--- config.mk ---
export PLATFORM = asap7
export DESIGN_NAME = cpu4_program_sequencer
export DESIGN_NICKNAME = d
export VERILOG_FILES = /design/src/rtl/cpu4_program_sequencer.sv
export SDC_FILE = /design/constraint.sdc
export NUM_CORES = 1
export LEC_CHECK = 0
export BUFFER_PORTS_ARGS = -buffer_cell BUFx2_ASAP7_75t_R
export CAP_MARGIN = 20
export CORE_UTILIZATION = 35
export CORNER = TC
export CTS_CLUSTER_SIZE = 14
export DETAILED_ROUTE_END_ITERATION = 12
export GPL_TIMING_DRIVEN = 0
export PLACE_DENSITY = 0.52
export SLEW_MARGIN = 20
export SYNTH_ARGS = -nofsm -noshare
export SYNTH_HDL_FRONTEND = slang
export SYNTH_SLANG_ARGS = --single-unit
export TNS_END_PERCENT = 100
--- constraint.sdc ---
# times in ps, capacitances in fF
create_clock -name clk_i -period 780 [get_ports clk_i]
set_input_delay 78 -clock clk_i [delete_from_list [all_inputs] [get_ports clk_i]]
set_output_delay 78 -clock clk_i [all_outputs]
set_load 0.5 [all_outputs]
--- src/rtl/cpu4_program_sequencer.sv ---
// rtl/cpu4_program_sequencer.sv - loads program/data into the 4-bit CPU, runs it for a set number of cycles, captures its output
module cpu4_program_sequencer #(
    parameter int         DEPTH    = 16,
    parameter logic [7:0] PAD_INS  = 8'h0F,
    parameter logic [3:0] PAD_DATA = 4'h0
) (
    input  logic       clk_i,
    input  logic       rst_i,
    input  logic       start_i,
    input  logic       abort_i,
    input  logic [4:0] load_count_i,
    input  logic [7:0] run_len_i,
    input  logic       wr_valid_i,
    output logic       wr_ready_o,
    input  logic [7:0] wr_ins_i,
    input  logic [3:0] wr_data_i,
    output logic [3:0] cpu_ins_address_o,
    output logic [7:0] cpu_ins_o,
    output logic [3:0] cpu_d_in_o,
    output logic       cpu_rst_o,
    input  logic [3:0] cpu_d_out_i,
    output logic [3:0] result_o,
    output logic       done_o,
    output logic       busy_o,
    output logic       aborted_o
);

    typedef enum logic [2:0] {
        IDLE,
        LOAD,
        PAD,
        SETTLE,
        RUN,
        SAMPLE
    } state_t;

    localparam logic [4:0] DEPTH_C = 5'(DEPTH);
    localparam logic [4:0] LAST_C  = 5'(DEPTH - 1);

    state_t     state_q, state_d;
    logic [4:0] idx_q, idx_d;
    logic [4:0] count_q, count_d;
    logic [7:0] run_len_q, run_len_d;
    logic [8:0] run_cnt_q, run_cnt_d;
    logic [3:0] addr_q, addr_d;
    logic [7:0] ins_q, ins_d;
    logic [3:0] din_q, din_d;
    logic [3:0] result_q, result_d;
    logic       aborted_q, aborted_d;
    logic [4:0] count_clamped;
    logic [4:0] idx_inc;

    assign count_clamped = (load_count_i > DEPTH_C) ? DEPTH_C : load_count_i;
    assign idx_inc       = idx_q + 5'd1;

    always_ff @(posedge clk_i) begin
        if (rst_i) begin
            state_q   <= IDLE;
            idx_q     <= '0;
            count_q   <= '0;
            run_len_q <= '0;
            run_cnt_q <= '0;
            addr_q    <= '0;
            ins_q     <= '0;
            din_q     <= '0;
            result_q  <= '0;
            aborted_q <= 1'b0;
        end else begin
            state_q   <= state_d;
            idx_q     <= idx_d;
            count_q   <= count_d;
            run_len_q <= run_len_d;
            run_cnt_q <= run_cnt_d;
            addr_q    <= addr_d;
            ins_q     <= ins_d;
            din_q     <= din_d;
            result_q  <= result_d;
            aborted_q <= aborted_d;
        end
    end

    always_comb begin
        state_d    = state_q;
        idx_d      = idx_q;
        count_d    = count_q;
        run_len_d  = run_len_q;
        run_cnt_d  = run_cnt_q;
        addr_d     = addr_q;
        ins_d      = ins_q;
        din_d      = din_q;
        result_d   = result_q;
        aborted_d  = aborted_q;
        wr_ready_o = (state_q == LOAD) && !abort_i;

        // Abort in any active state drops straight back to IDLE; write pins keep their last values.
        if (abort_i && (state_q inside {LOAD, PAD, SETTLE, RUN})) begin
            state_d   = IDLE;
            aborted_d = 1'b1;
        end else begin
            case (state_q)
                IDLE: begin
                    if (start_i) begin
                        count_d   = count_clamped;
                        run_len_d = run_len_i;
                        idx_d     = '0;
                        aborted_d = 1'b0;
                        state_d   = (count_clamped != 5'd0) ? LOAD : PAD;
                    end
                end
                LOAD: begin
                    if (wr_valid_i) begin
                        addr_d = idx_q[3:0];
                        ins_d  = wr_ins_i;
                        din_d  = wr_data_i;
                        idx_d  = idx_inc;
                        if (idx_inc == count_q) begin
                            state_d = (count_q == DEPTH_C) ? SETTLE : PAD;
                        end
                    end
                end
                PAD: begin
                    addr_d = idx_q[3:0];
                    ins_d  = PAD_INS;
                    din_d  = PAD_DATA;
                    idx_d  = idx_inc;
                    if (idx_q == LAST_C) begin
                        state_d = SETTLE;
                    end
                end
                SETTLE: begin
                    run_cnt_d = (run_len_q == 8'd0) ? 9'd256 : {1'b0, run_len_q};
                    state_d   = RUN;
                end
                RUN: begin
                    if (run_cnt_q == 9'd1) begin
                        result_d = cpu_d_out_i;
                        state_d  = SAMPLE;
                    end else begin
                        run_cnt_d = run_cnt_q - 9'd1;
                    end
                end
                SAMPLE: begin
                    state_d = IDLE;
                end
                default: begin
                    state_d = IDLE;
                end
            endcase
        end
    end

    assign cpu_ins_address_o = addr_q;
    assign cpu_ins_o         = ins_q;
    assign cpu_d_in_o        = din_q;
    assign cpu_rst_o         = (state_q != RUN);
    assign result_o          = result_q;
    assign done_o            = (state_q == SAMPLE);
    assign busy_o            = (state_q != IDLE);
    assign aborted_o         = aborted_q;

endmodule

--- asap7_excerpts/config.mk ---
# Excerpt of asap7/config.mk
# A value set with ?= is a default, which the design's own settings replace.
export DONT_USE_CELLS          = *x1p*_ASAP7* *xp*_ASAP7*
export DONT_USE_CELLS          += SDF* ICG*
export PLACE_DENSITY ?= 0.60
export MIN_ROUTING_LAYER       ?= M2
export MIN_CLK_ROUTING_LAYER   ?= M4
export MAX_ROUTING_LAYER       ?= M7
--- asap7_excerpts/tech.lef ---
# Excerpt of asap7/lef/asap7_tech_1x_201209.lef
LAYER M1
  TYPE ROUTING ;
  DIRECTION VERTICAL ;
  PITCH 0.036 ;
  WIDTH 0.018 ;
END M1
LAYER M2
  TYPE ROUTING ;
  DIRECTION HORIZONTAL ;
  WIDTH 0.018 ;
  PITCH 0.045 0.036 ;
END M2
LAYER M3
  TYPE ROUTING ;
  DIRECTION VERTICAL ;
  PITCH 0.036 ;
  WIDTH 0.018 ;
END M3
LAYER M4
  TYPE ROUTING ;
  DIRECTION HORIZONTAL ;
  PITCH 0.048 ;
  WIDTH 0.024 ;
END M4
LAYER M5
  TYPE ROUTING ;
  DIRECTION VERTICAL ;
  PITCH 0.048 ;
  WIDTH 0.024 ;
END M5
LAYER M6
  TYPE ROUTING ;
  DIRECTION HORIZONTAL ;
  PITCH 0.064 ;
  WIDTH 0.032 ;
END M6
LAYER M7
  TYPE ROUTING ;
  DIRECTION VERTICAL ;
  PITCH 0.064 ;
  WIDTH 0.032 ;
  TYPE ROUTING ;
  DIRECTION VERTICAL ;
END M7
# Excerpt of asap7/lef/asap7sc7p5t_28_R_1x_220121a.lef
SITE asap7sc7p5t
  CLASS CORE ;
  SIZE 0.054 BY 0.270 ;
END asap7sc7p5t
--- asap7_excerpts/setRC.tcl ---
# Excerpt of asap7/setRC.tcl
# kohm/um and fF/um, for estimates until the routed wires are extracted.
set_layer_rc -layer M2 -resistance 4.62311E-02 -capacitance 1.84542E-01
set_layer_rc -layer M3 -resistance 3.63251E-02 -capacitance 1.53955E-01
set_layer_rc -layer M4 -resistance 2.03083E-02 -capacitance 1.89434E-01
set_layer_rc -layer M5 -resistance 1.93005E-02 -capacitance 1.71593E-01
set_layer_rc -layer M6 -resistance 1.18619E-02 -capacitance 1.76146E-01
set_layer_rc -layer M7 -resistance 1.25311E-02 -capacitance 1.47030E-01
set_wire_rc -signal -resistance 3.23151E-02 -capacitance 1.73323E-01
set_wire_rc -clock -resistance 5.13971E-02 -capacitance 1.44549E-01
--- asap7_excerpts/cells.lib ---
/* Parts of the Liberty data used for synthesis and timing (excerpt, values as in the source). It
   holds, for a selection of cell families, the type with the most instances after synthesis of run
   1. It also covers part of the worst setup path after synthesis of run 1. Delay tables are given
   for some arcs of that path. Units and nominal conditions, the same in each file, are given once.
   Everything else is left out. */
/* asap7/lib/NLDM/asap7sc7p5t_AO_RVT_TT_nldm_211120.lib.gz */
library (asap7sc7p5t_AO_RVT_TT_nldm_211120) {
  delay_model : table_lookup;
  capacitive_load_unit (1,ff);
  leakage_power_unit : "1pW";
  time_unit : "1ps";
  voltage_unit : "1V";
  nom_temperature : 25;
  nom_voltage : 0.7;
  operating_conditions (PVT_0P7V_25C) {
    process : 1;
    temperature : 25;
    voltage : 0.7;
  }
  lu_table_template (delay_template_7x7_x1) {
    variable_1 : input_net_transition;
    variable_2 : total_output_net_capacitance;
  }
  cell (AO21x1_ASAP7_75t_R) {
    area : 0.08748;
    leakage_power () {
      value : 121.333;
    }
    pin (Y) {
      direction : output;
      function : "(A1 * A2) + (B)";
      timing () {
        related_pin : "A1";
        timing_sense : positive_unate;
        timing_type : combinational;
        cell_fall (delay_template_7x7_x1) {
          index_1 ("5, 10, 20, 40, 80, 160, 320");
          index_2 ("0.72, 1.44, 2.88, 5.76, 11.52, 23.04, 46.08");
          values ( \
            "19.7031, 22.7409, 27.9998, 37.6705, 56.4655, 93.8288, 168.438", \
            "21.1685, 24.2102, 29.479, 39.152, 57.9507, 95.3155, 169.927", \
            "24.4273, 27.4572, 32.7291, 42.4191, 61.2048, 98.5724, 173.187", \
            "29.9196, 33.0527, 38.3962, 48.1216, 66.9248, 104.294, 178.916", \
            "37.4254, 40.6912, 46.1233, 55.9614, 74.99, 112.415, 187.007", \
            "47.9508, 51.4268, 57.055, 66.9553, 86.0345, 123.617, 198.318", \
            "62.997, 66.9094, 72.9047, 83.1086, 101.932, 139.464, 214.216" \
          );
        }
      }
    }
    pin (A1) {
      direction : input;
      capacitance : 0.556025;
    }
    pin (A2) {
      direction : input;
      capacitance : 0.57002;
    }
    pin (B) {
      direction : input;
      capacitance : 0.570737;
    }
  }
}
/* asap7/lib/NLDM/asap7sc7p5t_INVBUF_RVT_TT_nldm_220122.lib.gz */
library (asap7sc7p5t_INVBUF_RVT_TT_nldm_211120) {
  lu_table_template (delay_template_7x7_x1) {
    variable_1 : input_net_transition;
    variable_2 : total_output_net_capacitance;
  }
  cell (BUFx6f_ASAP7_75t_R) {
    area : 0.1458;
    pin (Y) {
      direction : output;
      function : "A";
      timing () {
        related_pin : "A";
        timing_sense : positive_unate;
        timing_type : combinational;
        cell_fall (delay_template_7x7_x1) {
          index_1 ("5, 10, 20, 40, 80, 160, 320");
          index_2 ("2.88, 5.76, 11.52, 23.04, 46.08, 92.16, 184.32");
          values ( \
            "15.8558, 18.1043, 21.8641, 28.5753, 41.4033, 66.7055, 117.228", \
            "17.6858, 19.9362, 23.7036, 30.4251, 43.2495, 68.5685, 119.083", \
            "21.2604, 23.4789, 27.2467, 33.9522, 46.7578, 72.028, 122.543", \
            "27.2737, 29.6023, 33.501, 40.2615, 53.0502, 78.4474, 128.971", \
            "35.5785, 38.1133, 42.1747, 49.1103, 61.9839, 87.2891, 137.748", \
            "46.8189, 49.6562, 54.0969, 61.3466, 74.2953, 99.6163, 150.213", \
            "62.2754, 65.5446, 70.569, 78.3292, 91.6669, 116.761, 167" \
          );
        }
      }
    }
    pin (A) {
      direction : input;
      capacitance : 1.20287;
    }
  }
  cell (INVx1_ASAP7_75t_R) {
    area : 0.04374;
    leakage_power () {
      value : 51.1588;
    }
    pin (Y) {
      direction : output;
      function : "!A";
    }
    pin (A) {
      direction : input;
      capacitance : 0.619928;
    }
  }
}
/* asap7/lib/NLDM/asap7sc7p5t_OA_RVT_TT_nldm_211120.lib.gz */
library (asap7sc7p5t_OA_RVT_TT_nldm_211120) {
  cell (OA211x2_ASAP7_75t_R) {
    area : 0.11664;
    leakage_power () {
      value : 158.446;
    }
    pin (Y) {
      direction : output;
      function : "(A1 * B * C) + (A2 * B * C)";
    }
    pin (A1) {
      direction : input;
      capacitance : 0.488092;
    }
    pin (A2) {
      direction : input;
      capacitance : 0.516908;
    }
    pin (B) {
      direction : input;
      capacitance : 0.393812;
    }
    pin (C) {
      direction : input;
      capacitance : 0.404454;
    }
  }
}
/* asap7/lib/NLDM/asap7sc7p5t_SEQ_RVT_TT_nldm_220123.lib */
library (asap7sc7p5t_SEQ_RVT_TT_nldm_220123) {
  cell (DFFHQNx1_ASAP7_75t_R) {
    area : 0.2916;
    leakage_power () {
      value : 229.737;
    }
    pin (QN) {
      direction : output;
      function : "IQN";
    }
    pin (CLK) {
      direction : input;
      capacitance : 0.474736;
    }
    pin (D) {
      direction : input;
      capacitance : 0.558822;
    }
    ff (IQN,IQNN) {
      clocked_on : "CLK";
      next_state : "!D";
    }
  }
}
/* asap7/lib/NLDM/asap7sc7p5t_SIMPLE_RVT_TT_nldm_211120.lib.gz */
library (asap7sc7p5t_SIMPLE_RVT_TT_nldm_211120) {
  lu_table_template (delay_template_7x7_x1) {
    variable_1 : input_net_transition;
    variable_2 : total_output_net_capacitance;
  }
  cell (NOR2x2_ASAP7_75t_R) {
    area : 0.1458;
    pin (Y) {
      direction : output;
      function : "(!A * !B)";
      timing () {
        related_pin : "A";
        timing_sense : negative_unate;
        timing_type : combinational;
        cell_fall (delay_template_7x7_x1) {
          index_1 ("5, 10, 20, 40, 80, 160, 320");
          index_2 ("1.44, 2.88, 5.76, 11.52, 23.04, 46.08, 92.16");
          values ( \
            "8.76278, 11.2455, 16.0231, 25.4734, 44.2764, 81.7924, 156.787", \
            "10.4477, 12.9059, 17.7242, 27.2258, 45.9804, 83.4659, 158.431", \
            "13.5865, 16.426, 21.2654, 30.7164, 49.3939, 86.9304, 161.945", \
            "18.053, 21.9103, 27.9938, 37.7915, 56.8479, 94.0475, 168.771", \
            "24.284, 29.2631, 37.7358, 50.7992, 71.1425, 108.77, 183.167", \
            "32.8852, 39.7277, 51.1371, 69.0059, 96.1744, 137.75, 212.391", \
            "44.9719, 53.9471, 69.1675, 93.7369, 130.099, 186.405, 269.296" \
          );
        }
      }
    }
    pin (A) {
      direction : input;
      capacitance : 1.93079;
    }
    pin (B) {
      direction : input;
      capacitance : 2.05083;
    }
  }
}
# Use of the excerpt's cells after synthesis of run 1
# synth_cell_usage
cell	count	total_area_um2
DFFHQNx1	51	14.872
INVx1	45	1.968
AO21x1	26	2.274
OA211x2	24	2.799
NOR2x2	2	0.292
BUFx6f	1	0.146
other types (27)	173	17.015
all cells	322	39.366

# Cell delays on the worst setup path before layout of run 1
# No wires, ideal clock.
# synth_launch
path_kind	register to register
launch_clock_arrival_ps	0.0
# synth_path_arcs
cell	pins	edge_in_out	input_slew_ps	fanout	output_load_fF	cell_delay_ps	out_arrival_ps
DFFHQNx1	CLK->QN	rise->rise	0.0	5	2.89	58.0	58.0
AND4x2	A->Y	rise->rise	37.2	4	2.62	45.3	103.3
AND5x2	D->Y	rise->rise	22.4	3	1.72	44.0	147.3
OA21x2	A2->Y	rise->rise	18.2	2	2.45	27.1	174.5
NOR2x2	A->Y	rise->fall	16.7	6	6.77	21.8	196.2
BUFx6f	A->Y	fall->fall	29.1	10	6.62	26.8	223.1
AO21x1	A1->Y	fall->fall	12.8	1	1.11	23.7	246.8
AOI21x1	A1->Y	fall->rise	12.8	1	0.56	10.9	257.7
# synth_path_end
arrival_time_ps	257.7
required_ps	758.4
setup_slack_ps	500.7

==> metrics, run 1 <==
status=complete, no violations; worst skew pair latency=58 ps; M3 Use GR=10.3%; hold path depth=2; M2 Track Usage GR=17.5%; DR iter-0 viols=123; post-synthesis sequential area ratio=37.8%; Reg2Reg Depth=7; Post-CTS Resized=0; class of the worst hold path=in2reg; Post-CTS Setup Inserts=0; final core occ=43.4%; total grt overflow=0; Initial Util=36.4%; crit path time final=367 ps; routed length per placed instance=1.78 um; Finished Layout Cells=464; hpwl dp=626 um; crit end category=output pin; Pleak=44.5 nW; # DRC=0; FF-to-FF setup slack=475 ps; synthesized cell area=39.4 um^2; vias in the first global route=2706; CP max stage delay=58 ps; Routed Antenna Nets=0; combinational group share of total power=43.2%; largest net degree at the start of global routing=16; root buf cell=BUFx2; Post-Route Setup TNS=0 ps; Fin. Hold Viols=0; CTS clk-pin slew, worst paths=47 ps; die area=159 um^2; commonest non-fill, non-tap cell in the layout=BUFx2; Top FF cell, synth=DFFHQNx1; IO Count=59; period utilization=47.0%; Psw=92.3 uW; cts bufs inserted=5; crit path DAT=289 ps; share of cells above drive strength 1=40.7%; CTS tree=done; Max Cap Viol=0; synth unique cells=33; sequential power share=39.0%; power per cell area=5890 nW/um^2; Slew HR=79.7%; Max Clock Skew=5.89 ps; port bufs=58; Initial DRT Pass Iterations=3; CP most frequent cell=BUFx2; TritonCTS Sinks=51; Setup CP Type=reg2out; Core Area=108 um^2; syn nets=356; number of synthesis warnings=1; routability cong.=0.507; die width=12.6 um; CP max-delay cell=DFFHQNx1; Mapped Cells=322; Max Slew Vio Count=0; CTS Buffer Depth=2; internal power=184 uW; die height=12.6 um; VDD IR max=1.50 mV; WL final=827 um; Worst Path Required=702 ps; Overall Global Routing Usage=6.38%; nets=421; total power=276 uW; Worst Path Max Fanout=10; Final Setup Violations=0; Cell Rows=38; routed vias/inst=6.42; Post-synth ARST share=0%; CP Launch Type=register; final worst slack=413 ps; sw frac=33.4%; CP Cell Sequence=BUFx3 -> NAND2x2 -> NOR2x2 -> INVx2 -> BUFx2 -> BUFx2; first-pass GRT wire length=1340 um; Hold-fix buffers, CTS=0; DR vias=2977; commonest non-fill, non-tap cells in the layout=77 x BUFx2, 51 x DFFHQNx1, 45 x INVx1; Synth Register Bits=51; Tightest Pin Transition=65.0 ps; ant diodes=0; busiest grt layer=M2; placed cells=456; DP Worst Slack=486 ps; fmax=2.73 GHz; Clock power frac=17.8%; Synth Area per Inst=0.122 um^2; RSZ-0062 raised after global routing=no; P&R area growth vs syn=19.0%; H-tree depth=2; grt M4 use=2.05%
cells by family after synthesis:
group / share of synthesized area (%)
simple gates: 25.9
compound gates: 25.3
buf+inv: 9.44
flops: 37.8
xor+xnor: 1.63
cells in the mapped netlist, types with 2 or more instances:
cell       n  area share [%]
AOI221x1   2             1.0
NOR2x2     2            0.74
AO22x1     3             1.0
AND4x1     7             1.8
BUFx2     14             2.6
INVx1     45             5.0
DFFHQNx1  51              38
XOR2x2     3             1.2
AO32x1     5             1.5
INVx2      2            0.30
OA21x2    15             3.9
AOI21x1    8             2.4
BUFx3      4            0.89
OA211x2   24             7.1
NAND2x1   19             4.2
NOR2x1    12             2.7
OR2x2      7             1.6
AND2x2    15             3.3
OAI21x1    6             1.8
OR4x1      3            0.78
AND3x1    24             5.3
OR3x1     15             3.3
AO21x1    26             5.8
routing by layer:
layer / routed length (um) / vias up
M5: 18 / 0
M6: 0 / 0
M3: 327 / 146
M2: 404 / 1585
M7: 0 / -
M1: - / 1230
M4: 77 / 16
critical path, delay by kind of cell, from the launching register on:
kind	cells	cell delay, ps
and+or+nand+nor	2	44
buffers and inverters	4	125
DFF	1	58
power by group through the flow:
stage | clock, mW | sequential (mW) | combinational (mW)
after floorplan | 0 | 0.111 | 0.0985
after global placement | 0 | 0.112 | 0.120
after detailed placement | 0 | 0.112 | 0.120
after CTS | 0.0502 | 0.108 | 0.120
after global routing | 0.0525 | 0.109 | 0.126
final | 0.0492 | 0.108 | 0.119
final cells by class:
type	instances	area, um^2
well taps	76	2.22
inverters	47	2.08
clock buffers	8	1.04
fillers	552	61.2
plain buffers	20	1.63
multi-input cells	204	20.8
repair buffers	58	4.23
flip-flops and latches	51	14.9
flip-flops by register name, summed over array words and instances (netlist names):
| register | flops |
|---|---|
| state_q | 3 |
| run_cnt_q | 9 |
| count_q | 5 |
| cpu_ins_o | 8 |
| cpu_d_in_o | 4 |
| cpu_ins_address_o | 4 |
| result_o | 4 |
| aborted_o | 1 |
| run_len_q | 8 |
| idx_q | 5 |
metrics by stage:
| step | cell area, um^2 | hold slack, ps |
|---|---|---|
| floorplan | 39.4 | 64.4 |
| global placement | 45.8 | 67.9 |
| detailed placement | 45.8 | 67.7 |
| CTS | 46.8 | 41.1 |
| global route | 46.8 | 37.8 |
| finish | 46.8 | 43.4 |
worst paths after layout:
path,startpoint,to
worst min-delay path,run_len_i[7],run_len_q[7]
worst max-delay path,state_q[1],cpu_rst_o
worst max register to register,run_cnt_q[1],run_cnt_q[5]
worst min register to register,run_cnt_q[8],run_cnt_q[8]
Note: power is estimated with default switching activity, not from simulation.
==> run 2, diff against run 1 <==
--- a/config.mk
+++ b/config.mk
@@ -5,6 +5,7 @@
 export SDC_FILE = /design/constraint.sdc
 export NUM_CORES = 1
 export LEC_CHECK = 0
+export ABC_AREA = 1
 export BUFFER_PORTS_ARGS = -buffer_cell BUFx2_ASAP7_75t_R
 export CAP_MARGIN = 20
 export CORE_UTILIZATION = 35
==> constraint.sdc (replaced) <==
# times in ps, capacitances in fF
create_clock -name clk_i -period 355 [get_ports clk_i]
set_input_delay 35.5 -clock clk_i [delete_from_list [all_inputs] [get_ports clk_i]]
set_output_delay 35.5 -clock clk_i [all_outputs]
set_load 0.5 [all_outputs]
==> metrics, run 2 <==
status=complete, no violations; TritonCTS Sinks=51; syn nets=391; root buf cell=BUFx4; P&R area growth vs syn=19.0%; ant diodes=0; Fin. Hold Viols=0; first-pass GRT wire length=1520 um; Top FF cell, synth=DFFHQNx1; Pleak=46.4 nW; Initial DRT Pass Iterations=3; Routed Antenna Nets=0; Synth area leader=DFFHQNx1; number of synthesis warnings=1; routed length per placed instance=1.81 um; max reg flops=9; Cell Rows=41; M4 wire length=74 um; die height=13.2 um; die width=13.2 um; port bufs=58; H-tree depth=2; Final Setup Violations=0; Synth area leaders=DFFHQNx1 34%, AOI21x1 7.7%, NAND2x1 7.6%; Max Cap Viol=0; Reg with most FFs=run_cnt_q; routed vias/inst=6.22; CTS tree=done; commonest non-fill, non-tap cell in the layout=BUFx2; CTS Buffer Depth=2; DR WL M3=415 um; HP Start=start_i; crit path time final=335 ps; synth unique cells=31; Initial Util=35.5%; Hold WS=1.02 ps; worst skew pair latency=62 ps; IO Count=59; nets=468; total grt overflow=0; routability cong.=0.520; Mapped Cells=357; DR iter-0 viols=45; die area=174 um^2; # DRC=0; crit path DAT=299 ps; CP Launch Type=register; VDD IR max=4.82 mV; Post-Route Setup TNS=0 ps; DR vias=3218; most common cell in the netlist=DFFHQNx1; top post-synthesis cells by count=51 x DFFHQNx1, 50 x INVx1, 38 x NAND2x1; crit end category=output pin; Slew HR=72.9%; period utilization=94.3%; fill cell count=673; power per cell area=13400 nW/um^2; fmax=2.99 GHz; Synth Area per Inst=0.122 um^2; share of cells above drive strength 1=35.6%; Setup CP Type=reg2out; Worst Path Required=320 ps; cts bufs inserted=5; Worst Path Max Fanout=10; RSZ-0062 raised after global routing=no; Core Area=123 um^2; vias in the first global route=3122; CTS clk-pin slew, worst paths=32 ps; class of the worst hold path=in2reg; post-synthesis sequential area ratio=34.0%; Post-synth ARST share=0%; Max Slew Vio Count=0; crit path from=state_q[2]; Tightest Pin Transition=86.6 ps; WL final=936 um; synthesized cell area=43.7 um^2; Max Clock Skew=4.99 ps; area share of the largest cell type after synthesis=34.0%; Synth Register Bits=51; largest net degree at the start of global routing=17; Critical R2R Launch=state_q[2]; hpwl dp=726 um; Post-CTS Setup Inserts=0; M2 WL=424 um; Overall Global Routing Usage=6.81%; commonest non-fill, non-tap cells in the layout=77 x BUFx2, 51 x DFFHQNx1, 50 x INVx1
## run 2: cell types whose count changed after synthesis, sizes merged, moves of 7 or more
cell / before / now
NAND3: 1 / 12
OAI21: 6 / 16
AOI21: 8 / 29
OR2: 7 / 0
AND3: 24 / 16
OR3: 15 / 5
NAND2: 20 / 40
NOR2: 14 / 21
AND2: 15 / 6
INV: 47 / 57
AO21: 26 / 38
## run 2: final timing paths
kind	to	slack, ps	depth (start not counted)
hold reg to reg	run_len_q[0]	59	1
hold / removal	aborted_o	1	3
setup / recovery	cpu_rst_o	20	5
setup reg to reg	run_cnt_q[0]	20	10
## run 2: cells by family (layout without fill, tap and decap cells)
logic type	count (synthesis)	in the layout	share of synthesized area [%]
AND/OR/NAND/NOR	109	109	25.7
XOR/XNOR	7	7	2.57
buffers and inverters	71	149	8.77
flip-flops	51	51	34.0
AO/OA/AOI/OAI	119	119	28.9
## run 2: report_power, final
group	switching, mW	internal, mW
registers	0.0322	0.238
logic	0.182	0.151
clock network	0.0612	0.0341
total	0.275	0.423
## run 2: what timing repair did
action                                 CTS  global route
gates resized for setup                  0             0
hold buffers                            10             2
setup endpoints to repair                0             0
endpoints found under the hold margin   10             2
## run 2: worst max-delay path, cell delays in order (launching register included)
cell and delay (ps):
DFFHQNx1 84, INVx4 25, AND3x1 41, BUFx3 37
INVx2 23, BUFx2 25
## run 2: area by class of cell
| type | count | area (um^2) | share of cell area (%) |
|---|---|---|---|
| repair buffers | 70 | 5.10 | 9.81 |
| clock inverters | 2 | 0.190 | 0.364 |
| flip-flops and latches | 51 | 14.9 | 28.6 |
| inverters | 57 | 2.71 | 5.21 |
| plain buffers | 14 | 1.12 | 2.16 |
| clock buffers | 6 | 0.627 | 1.21 |
| multi-input cells | 235 | 25.0 | 48.1 |
| well taps | 82 | 2.39 | 4.60 |
## run 2: metal layers
| layer | part of all wire [%] | track usage (%) |
|---|---|---|
| M2 | 45 | 16.1 |
| M3 | 44 | 12.4 |
| M4 | 7.9 | 3.11 |
| M5 | 2.4 | 1.79 |
| M6 | 0 | 0 |
| M7 | 0 | 0 |
## run 2: per-stage QoR
stage	worst slack [ps]	utilization, %	area, um^2	cells	power (mW)
6_report	20.1	42.2	52.0	517	0.698
5_1_grt	5.71	42.2	52.0	517	0.729
4_1_cts	17.8	42.1	51.9	515	0.705
3_5_place_dp	21.4	40.9	50.3	497	0.611
3_3_place_gp	22.3	40.9	50.3	497	0.611
2_1_floorplan	56.0	-	43.7	357	0.547
==> run 3, diff against run 2 <==
--- a/config.mk
+++ b/config.mk
@@ -8,12 +8,14 @@
 export ABC_AREA = 1
 export BUFFER_PORTS_ARGS = -buffer_cell BUFx2_ASAP7_75t_R
 export CAP_MARGIN = 20
+export CELL_PAD_IN_SITES_DETAIL_PLACEMENT = 0
+export CELL_PAD_IN_SITES_GLOBAL_PLACEMENT = 2
 export CORE_UTILIZATION = 35
 export CORNER = TC
 export CTS_CLUSTER_SIZE = 14
 export DETAILED_ROUTE_END_ITERATION = 12
 export GPL_TIMING_DRIVEN = 0
-export PLACE_DENSITY = 0.52
+export PLACE_DENSITY = 0.76
 export SLEW_MARGIN = 20
 export SYNTH_ARGS = -nofsm -noshare
 export SYNTH_HDL_FRONTEND = slang
==> metrics, run 3 (same netlist as run 2, synthesis figures left out) <==
root buf cell=BUFx4; M3 Use GR=12.9%; share of cells above drive strength 1=35.2%; DP Worst Slack=20.6 ps; VDD IR max=4.88 mV; Post-Route Setup TNS=0 ps; nets=465; CP Launch Type=register; combinational group share of total power=46.8%; routed length per placed instance=1.81 um; P&R area growth vs syn=19.3%; Core Area=123 um^2; Final Setup Violations=0; cts bufs inserted=5; sequential power share=38.3%; power per cell area=13500 nW/um^2; Post-CTS Resized=0; Max Clock Skew=4.12 ps; period utilization=94.1%; Pleak=46.4 nW; Worst Path Required=405 ps; crit path DAT=384 ps; hpwl dp=742 um; internal power=433 uW; H-tree depth=2; Routed Antenna Nets=0; crit end category=register; Slew HR=72.9%; Max Cap Viol=0; Psw=273 uW; grt M4 use=2.75%; crit path time final=334 ps; largest net degree at the start of global routing=17; routed vias/inst=6.17; CTS tree=done; worst skew pair latency=60 ps; total power=706 uW; fill cell count=665; final worst slack=20.8 ps; Max Slew Vio Count=0; Worst Path Max Fanout=9; commonest non-fill, non-tap cell in the layout=BUFx2; vias in the first global route=3124; Hold-fix buffers, CTS=5; total grt overflow=0; status=complete, no violations; die area=174 um^2; WL final=932 um; DR iter-0 viols=88; CTS clk-pin slew, worst paths=31 ps; die width=13.2 um; Clock power frac=14.8%; TritonCTS Sinks=51; class of the worst hold path=in2reg; Setup CP Type=reg2reg; max reg flops=9; DR vias=3171; CTS Buffer Depth=2; fmax=2.99 GHz; Post-CTS Setup Inserts=0; # DRC=0; Initial DRT Pass Iterations=4; IO Count=59; RSZ-0062 raised after global routing=no; M2 Track Usage GR=15.6%; first-pass GRT wire length=1510 um; port bufs=58; sw frac=38.6%; commonest non-fill, non-tap cells in the layout=74 x BUFx2, 51 x DFFHQNx1, 50 x INVx1; routability cong.=0.526; Cell Rows=41; ant diodes=0; die height=13.2 um; Initial Util=35.5%; Reg with most FFs=run_cnt_q; Fin. Hold Viols=0; Tightest Pin Transition=86.6 ps; busiest grt layer=M2; Overall Global Routing Usage=6.74%
[run 3: cell types whose count changed in the layout (fill, tap and decap cells not counted)]
cell	change
BUFx10	+1
INVx6	-1
BUFx2	-3
INVx3	-1
CKINVDCx5p33	+1
[run 3: path summary, 6_finish.rpt]
check                     from           end  slack, ps  depth (start not counted)
hold reg to reg   run_len_q[0]  run_len_q[0]         61                          1
setup / recovery    state_q[2]  run_cnt_q[0]         21                         10
hold / removal    run_len_i[6]  run_len_q[6]          3                          2
setup reg to reg    state_q[2]  run_cnt_q[0]         21                         10
[run 3: layer usage]
layer | vias to the layer above | wire length, um
M7 | - | 0
M6 | 0 | 0
M5 | 0 | 23
M4 | 25 | 62
M3 | 112 | 432
M2 | 1695 | 414
M1 | 1339 | -
[run 3: cell type report]
type / instances / area [um^2] / area share, %
flip-flops and latches: 51 / 14.9 / 28.5
plain buffers: 14 / 1.12 / 2.15
well taps: 82 / 2.39 / 4.59
clock inverters: 1 / 0.321 / 0.615
multi-input cells: 235 / 25.0 / 48.0
inverters: 57 / 2.71 / 5.20
repair buffers: 67 / 4.88 / 9.37
clock buffers: 7 / 0.831 / 1.59
[run 3: worst max-delay path, stage by stage, from the launching register on]
cell	delay, ps
DFFHQNx1	86
INVx4	23
NOR2x2	16
NAND2x2	22
INVx5	22
NOR2x2	17
AO21x2	36
NAND2x2	34
INVx5	23
AOI21x1	15
OA21x2	23
[run 3: power by group through the flow]
| stage | combinational [mW] | clock (mW) | sequential, mW |
|---|---|---|---|
| after global routing | 0.351 | 0.111 | 0.274 |
| after floorplan | 0.272 | 0 | 0.274 |
| after CTS | 0.334 | 0.106 | 0.271 |
| after global placement | 0.331 | 0 | 0.280 |
| final | 0.331 | 0.105 | 0.271 |
| after detailed placement | 0.332 | 0 | 0.280 |
[run 3: per-stage QoR]
step                      instances  utilization [%]  hold WS (ps)  area [um^2]
final                           514             42.3          3.14         52.1
after global placement          497             40.9          61.3         50.3
after floorplan                 357                -          42.2         43.7
after CTS                       510             42.1         0.388         51.8
after detailed placement        497             40.9          61.9         50.3
after global routing            514             42.3         0.232         52.1
